$ cat src/rtl/escritor_filas.sv
// Row writer: assembles incoming pixels into full rows, writes each row to the buffer,
// then reads the whole block back. Optional sticky error output under ESCRITOR_FILAS_ERR_EN.
module escritor_filas #(
    parameter int bit_depth = 8,
    parameter int width_fil = 16,
    parameter int width_col = 16
) (
    input  logic                            clk,
    input  logic                            rst,
    input  logic                            start,
    input  logic [bit_depth-1:0]            pix_in,
    input  logic                            pix_valid,
    output logic                            pix_ready,
    output logic [bit_depth*width_col-1:0]  fila_out,
    output logic                            wr,
    output logic                            en,
    output logic [$clog2(width_fil)-1:0]    fila_idx,
    output logic                            busy,
    output logic                            done
`ifdef ESCRITOR_FILAS_ERR_EN
    ,
    output logic                            err
`endif
);

    localparam int CW  = $clog2(width_col);
    localparam int FIW = $clog2(width_fil);
    localparam int RW  = bit_depth * width_col;
    localparam logic [CW-1:0]  PIX_LAST  = CW'(width_col - 1);
    localparam logic [FIW-1:0] FILA_LAST = FIW'(width_fil - 1);

    typedef enum logic [1:0] {
        IDLE    = 2'd0,
        CARGA   = 2'd1,
        LECTURA = 2'd2,
        FIN     = 2'd3
    } estado_t;

    estado_t              r_estado;
    estado_t              w_estado_sig;
    logic [CW-1:0]        r_pix_cnt;
    logic [FIW-1:0]       r_fila_cnt;
    logic [FIW-1:0]       r_rd_cnt;
    logic [FIW-1:0]       r_wr_idx;
    logic                 r_wr_pulso;
    logic                 r_lleno;
    logic [RW-bit_depth-1:0] r_asm;
    logic [RW-1:0]        r_fila;
    logic                 w_acepta;
    logic                 w_fin_fila;
    logic                 w_fin_bloque;

    assign pix_ready    = (r_estado == CARGA) && !r_lleno;
    assign w_acepta     = pix_valid && pix_ready;
    assign w_fin_fila   = w_acepta && (r_pix_cnt == PIX_LAST);
    assign w_fin_bloque = w_fin_fila && (r_fila_cnt == FILA_LAST);

    assign fila_out = r_fila;
    assign wr       = (r_estado == LECTURA);
    assign en       = r_wr_pulso || (r_estado == LECTURA);
    assign fila_idx = (r_estado == LECTURA) ? r_rd_cnt : r_wr_idx;
    assign busy     = (r_estado != IDLE);
    assign done     = (r_estado == FIN);

    always_comb begin
        w_estado_sig = r_estado;
        case (r_estado)
            IDLE:    if (start) w_estado_sig = CARGA;
            // r_lleno marks the write cycle of the last row; leave CARGA right after it
            CARGA:   if (r_lleno) w_estado_sig = LECTURA;
            LECTURA: if (r_rd_cnt == FILA_LAST) w_estado_sig = FIN;
            FIN:     w_estado_sig = IDLE;
            default: w_estado_sig = IDLE;
        endcase
    end

    always_ff @(posedge clk or negedge rst) begin
        if (!rst) r_estado <= IDLE;
        else      r_estado <= w_estado_sig;
    end

    always_ff @(posedge clk or negedge rst) begin
        if (!rst) begin
            r_pix_cnt  <= '0;
            r_fila_cnt <= '0;
            r_rd_cnt   <= '0;
            r_wr_idx   <= '0;
            r_wr_pulso <= 1'b0;
            r_lleno    <= 1'b0;
            r_fila     <= '0;
        end else begin
            r_wr_pulso <= w_fin_fila;
            r_wr_idx   <= w_fin_fila ? r_fila_cnt : '0;
            r_lleno    <= w_fin_bloque;
            if (w_fin_fila)
                r_fila <= {pix_in, r_asm};
            if (w_acepta)
                r_pix_cnt <= w_fin_fila ? '0 : r_pix_cnt + 1'b1;
            if (w_fin_fila)
                r_fila_cnt <= w_fin_bloque ? '0 : r_fila_cnt + 1'b1;
            if (r_estado == LECTURA)
                r_rd_cnt <= (r_rd_cnt == FILA_LAST) ? '0 : r_rd_cnt + 1'b1;
        end
    end

    // The last pixel of a row goes straight into r_fila, so r_asm holds only the first width_col-1
    always_ff @(posedge clk) begin
        if (w_acepta && !w_fin_fila)
            r_asm[bit_depth*r_pix_cnt +: bit_depth] <= pix_in;
    end

`ifdef ESCRITOR_FILAS_ERR_EN
    logic r_err;

    always_ff @(posedge clk or negedge rst) begin
        if (!rst) r_err <= 1'b0;
        else      r_err <= r_err || (start && busy);
    end

    assign err = r_err;
`endif

endmodule

$ cat config.mk
export PLATFORM = ihp-sg13g2
export DESIGN_NAME = escritor_filas
export DESIGN_NICKNAME = d
export VERILOG_FILES = /design/src/rtl/escritor_filas.sv
export SDC_FILE = /design/constraint.sdc
export NUM_CORES = 1
export LEC_CHECK = 0
export BUFFER_PORTS_ARGS = -buffer_cell sg13g2_buf_2
export CORE_ASPECT_RATIO = 1.1
export CORE_MARGIN = 20
export CORE_UTILIZATION = 40
export DETAILED_ROUTE_END_ITERATION = 12
export HOLD_SLACK_MARGIN = 0.05
export PLACE_DENSITY = 0.7
export SLEW_MARGIN = 20
export SYNTH_ARGS = -nofsm -noshare
export SYNTH_HDL_FRONTEND = slang
export SYNTH_SLANG_ARGS = --single-unit
$ cat constraint.sdc
create_clock -name clk -period 3.08 [get_ports clk]
set_input_delay 0.616 -clock clk [delete_from_list [all_inputs] [get_ports clk]]
set_output_delay 0.616 -clock clk [all_outputs]
set_load 0.02 [all_outputs]
==> flow_summary.yaml, run 1 <==
placement:
  portBuffers: 148
  place_ws_ns: 0.880
  place.gp.congestion: 0.508
  dpl.hpwl_mm: 25.1
  placed_area_sq_um: 21100
critical_path:
  cp.required_ns: 2.46
  reg2reg_depth: 6
  end_kind: "primary output"
  crit_buf_inv: 2
  timing.rr.start: "r_estado[0]"
  max_stage_delay_ns: 0.28
  worstSetupPathType: "flip-flop to primary output"
  critPathArrivalTime_ns: 1.33
  crit_family: "simple AND/OR/NAND/NOR gates"
  path_max_fanout: 8
  crit-reg2reg-capture: "fila_out[5]"
  crit_cells: 5
  r2r_slack_ns: 1.40
  path_cells: "nand2b_1 > inv_1 > nand2_1 > o21ai_1 > buf_2"
  cp_slowest_cell: "dfrbpq_1"
  cp-start-kind: "flip-flop"
clock_tree:
  clockRootBuffer: "buf_8"
  cts_setup_buffers: 0
  htreeDepth: 3
  clock_latency_ns: 0.30
  cts_resized: 0
  clockBufferDepth: 3
  cts_sinks: 268
  clk_pin_slew_ns: 0.03
  numCtsBuffers: 43
  cts_hold_buf: 0
  tritoncts: "built"
timing:
  slew_headroom_pct: 73.3
  tightest_slew_ns: 0.670
  finalCriticalPeriod_ns: 1.95
  max_freq_ghz: 0.513
  drv_fanout: 0
  setup_tns_ns: 0
  rsz0062_at_grt: "no"
  hold_violations: 0
  setup_violations: 0
  slew_viol_final: 0
  fin_ws_ns: 1.13
  clock_skew_ns: 0.00923
  period_share_pct: 63.3
logic_synthesis:
  synth_seq_cells: 268
  postSynthAreaPerCell_sq_um: 29.4
  synth_flop_cell: "dfrbpq_1"
  yosysWarnings: 1
  ys_types: 30
  syn-cell-area_sq_um: 19300
  synthCells: 658
  ys_seq_area_share_pct: 67.9
outcome:
  status: "finished clean"
route:
  drc: 0
  drt_pass1_iterations: 4
  drt_iter0_drc: 204
  wl_mm: 33.6
  drt-wirelength-per-cell_um: 34.3
  vias_per_cell: 5.57
  dr_wl_metal4_um: 8
  topRoutingLayerUsed: "Metal4"
  metal2Wirelength_mm: 17.6
  vias: 5461
  ant_nets: 0
  metal3WireLength_mm: 16.0
worst_hold_path:
  hp-class: "flip-flop to flip-flop"
  hold_start: "r_asm[13]"
  hold_depth: 2
  holdPathEnd: "r_asm[13]"
floorplan:
  coreArea_sq_um: 47500
  start_util_pct: 40.8
  chipWidth_um: 250
  die_h_um: 271
  die_area_sq_um: 67600
  io_pins: 149
  num_tap_cells: 0
  num_rows: 60
layout:
  num-fill-cells: 2535
  nets: 987
  drive_above_1_share_pct: 21.3
  final_area_sq_um: 23200
  n_antenna_cell: 0
  syn2layout_area_growth_pct: 19.8
  final_core_util_pct: 48.8
global_routing:
  grt_usage_pct: 6.62
  antenna_found_initial: 0
  grt_max_degree: 9
  grt_pass1_vias: 6190
  grt-ovfl-total: 0
  grt_first_pass_wirelength_mm: 49.5
job:
  cap_viol_max_count: 0
power:
  switching_share_pct: 20.1
  ir_drop_uv: 4860
  powerDensity_nw_per_um2: 539
  p_clk_share_pct: 25.0
  p_int_uw: 9980
  power_switching_uw: 2500
  p_comb_share_pct: 16.9
  power_frac_seq_pct: 58.1
  p_leak_uw: 1.69
## worst max-delay path by stage
stage,slack (ns),from,to
5_1_grt,0.93,r_estado[1],fila_idx[0]
3_5_place_dp,0.88,pix_valid,fila_out[112]
2_1_floorplan,1.57,pix_valid,fila_out[120]
3_3_place_gp,0.95,pix_valid,fila_out[1]
4_1_cts,1.10,r_estado[1],fila_idx[0]
6_report,1.13,r_estado[1],fila_idx[0]
## kinds of logic after synthesis
group	Yosys count	synth area share, %
other	1	0.0375
xor gates and xnor gates	11	0.825
buffers and inverters	58	4.49
AOI/OAI and AO/OA	8	0.403
DFF	268	67.9
and+or+nand+nor	65	3.20
muxes	247	23.2
## worst min-delay path, delay by kind of cell, from the launching register on
kind,cells,cell delay (ns)
AO/OA/AOI/OAI,1,0.04
flip-flops,1,0.17
AND/OR/NAND/NOR,1,0.04
## cell type report
class | instances | area, sq um | area share [%]
Clock buffer | 49 | 2030 | 8.74
Clock inverter | 1 | 10.9 | 0.0470
Inverter | 4 | 21.8 | 0.0939
Multi-Input combinational cell | 331 | 5340 | 23.0
Sequential cell | 268 | 13100 | 56.6
Tie cell | 120 | 871 | 3.76
Timing Repair Buffer | 207 | 1780 | 7.69
## cells in the mapped netlist (4+ instances only)
| cell | instances | share of area, % |
|---|---|---|
| inv_1 | 4 | 0.11 |
| dfrbpq_1 | 268 | 68 |
| buf_2 | 9 | 0.42 |
| o21ai_1 | 5 | 0.23 |
| xnor2_1 | 7 | 0.53 |
| buf_8 | 16 | 2.0 |
| and3_1 | 6 | 0.39 |
| nor2b_1 | 6 | 0.28 |
| and2_1 | 14 | 0.66 |
| mux2_1 | 247 | 23 |
| nand4_1 | 4 | 0.23 |
| nand3_1 | 10 | 0.47 |
| buf_1 | 13 | 0.49 |
| nand2_1 | 9 | 0.34 |
| buf_4 | 14 | 1.1 |
| xor2_1 | 4 | 0.30 |
## cell usage in the layout, fill, tap and decap left out, drive strengths merged
cell    Yosys  routed
buf        54     256
and4        2       2
xnor2       7       7
or2         3       3
a21oi       1       1
tiehi       1     120
nor2        3       3
a21o        1       1
and3        6       6
inv         4       5
o21ai       5       5
nand3      10      10
xor2        4       4
a22oi       1       1
nand2b      3       3
dfrbpq    268     268
mux2      247     247
nor2b       7       7
nand2      10      10
nor3        1       1
nand4       4       4
and2       16      16
## metal layers
layer	global-route usage, %	vias up
Metal4	0	0
Metal3	11.4	10
Metal1	-	3026
Metal5	0	-
Metal2	15.4	2425
## per-stage QoR
step / hold WS, ns / total power [uW] / instances
final: 0.288 / 12500 / 980
after detailed placement: 0.279 / 9470 / 930
after global routing: 0.308 / 13000 / 980
after CTS: 0.287 / 12600 / 980
after floorplan: 0.263 / 8620 / 777
after global placement: 0.274 / 9420 / 930
## power by group through the flow
| stage | clock, uW | combinational, uW | sequential [uW] |
|---|---|---|---|
| 2_1_floorplan | 0 | 1150 | 7480 |
| 6_report | 3120 | 2110 | 7250 |
| 4_1_cts | 3160 | 2160 | 7290 |
| 3_3_place_gp | 0 | 2110 | 7310 |
| 3_5_place_dp | 0 | 2150 | 7320 |
| 5_1_grt | 3280 | 2290 | 7400 |
## sequential cells by signal, indices dropped and copies added (netlist names)
signal	flops
r_rd_cnt	4
r_wr_pulso	1
r_lleno	1
fila_out	128
r_pix_cnt	4
r_estado	2
r_asm	120
r_wr_idx	4
r_fila_cnt	4
(Power assumes the default switching activity.)
==> run 2, diff against run 1 <==
- PLACE_DENSITY: 0.7 -> 0.72
- clock period: 3.08 -> 1.7 ns (I/O delays scaled with it)
==> run 2 against run 1 <==
Net effect: total power rose by 81%; design area increased by 1.1%; critical endpoint is now fila_idx[2]; register-to-register slack got worse by 1.1 ns; combinational power up 82%; first-iteration DRC count is 12% higher; sequential cell count unchanged; die area did not move; sequential share of layout area shrank 0.62 points.
==> flow_summary.yaml, run 2 (synthesis gave the netlist of run 1 again) <==
outcome:
  status: "finished clean"
route:
  wl_mm: 33.8
  metal3WireLength_mm: 16.2
  dr_wl_metal4_um: 84
  topRoutingLayerUsed: "Metal4"
  vias_per_cell: 5.52
  vias: 5512
  drc: 0
  metal2Wirelength_mm: 17.5
  drt_pass1_iterations: 4
  drt_iter0_drc: 228
  ant_nets: 0
  drt-wirelength-per-cell_um: 33.9
layout:
  syn2layout_area_growth_pct: 21.2
  num-fill-cells: 2508
  drive_above_1_share_pct: 22.5
  layoutNonFillerInstCount: 998
  n_antenna_cell: 0
  nets: 1005
  mostFrequentLayoutCells: "dfrbpq_1, mux2_1, buf_2"
  final_core_util_pct: 49.4
  largest_reg_flops: 128
  final_common_cell: "dfrbpq_1"
timing:
  period_share_pct: 85.0
  hold_violations: 0
  finalCriticalPeriod_ns: 1.45
  clock_skew_ns: 0.00650
  rsz0062_at_grt: "no"
  max_freq_ghz: 0.692
  drv_fanout: 0
  slew_viol_final: 0
  fin_hold_ws_ns: 0.249
  slew_headroom_pct: 87.4
  setup_tns_ns: 0
  tightest_slew_ns: 0.316
  setup_violations: 0
floorplan:
  coreArea_sq_um: 47500
  die_area_sq_um: 67600
  start_util_pct: 40.8
  num_tap_cells: 0
  die_h_um: 271
  chipWidth_um: 250
  io_pins: 149
  num_rows: 60
clock_tree:
  clockRootBuffer: "buf_8"
  cts_sinks: 268
  htreeDepth: 3
  numCtsBuffers: 43
  clockBufferDepth: 3
  cts_resized: 0
  clk_pin_slew_ns: 0.02
  clock_latency_ns: 0.30
  cts_hold_buf: 0
  cts_setup_buffers: 0
  tritoncts: "built"
global_routing:
  grt_pass1_vias: 6210
  grt_max_degree: 9
  grt-ovfl-total: 0
  grt_usage_pct: 6.64
  grt_first_pass_wirelength_mm: 49.6
  antenna_found_initial: 0
critical_path:
  path_max_fanout: 7
  cp.required_ns: 1.36
  worstSetupPathType: "flip-flop to primary output"
  critPathArrivalTime_ns: 1.11
  cp-start-kind: "flip-flop"
  end_kind: "primary output"
placement:
  portBuffers: 148
  placed_cells: 948
  place.gp.congestion: 0.514
  dpl.hpwl_mm: 25.7
job:
  cap_viol_max_count: 0
power:
  ir_drop_uv: 7780
  powerDensity_nw_per_um2: 967
  p_leak_uw: 1.69
worst_hold_path:
  hp-class: "input port to flip-flop"
-- run 2: final timing paths --
kind                            cells past startpoint           end         from  slack [ns]
worst max register to register                      5  fila_out[65]  r_estado[0]        0.30
min in group asynchronous                           1  fila_out[83]          rst        0.39
worst min-delay path                                2     r_asm[14]    pix_in[6]        0.25
max in group asynchronous                           3   r_wr_idx[1]          rst        0.87
worst min register to register                      2     r_asm[54]    r_asm[54]        0.28
worst max-delay path                                4   fila_idx[2]  r_estado[0]        0.25
-- run 2: per-layer routing --
layer | track usage [%] | up-vias
Metal1 | - | 3058
Metal2 | 15.5 | 2425
Metal5 | 0 | -
Metal3 | 11.4 | 29
Metal4 | 0 | 0
-- run 2: area by class of cell --
class,count,area [sq um],area share (%)
clock inverters,1,10.9,0.0465
tie cells,120,871,3.72
multi-input cells,331,5340,22.8
repair buffers,225,2040,8.70
inverters,4,21.8,0.0929
clock buffers,49,2030,8.65
flip-flops and latches,268,13100,56.0
-- run 2: critical path, stage by stage (launching register included) --
cell and delay (ns):
dfrbpq_1 0.25, nand2b_1 0.11, buf_1 0.15, mux2_1 0.19, buf_2 0.10
-- run 2: power breakdown --
part | switching [uW] | internal, uW | total (uW)
combinational | 1720 | 2120 | 3840
sequential | 979 | 12200 | 13200
clock | 1850 | 3800 | 5650
total | 4550 | 18100 | 22700
-- run 2: per-stage QoR --
step | instance area [sq um] | total power (uW) | setup WS, ns
final | 23400 | 22700 | 0.255
after CTS | 23400 | 22900 | 0.226
after global placement | 21400 | 17100 | 0.195
after detailed placement | 21400 | 17200 | 0.178
after floorplan | 20200 | 15600 | 0.466
after global routing | 23400 | 23500 | 0.138
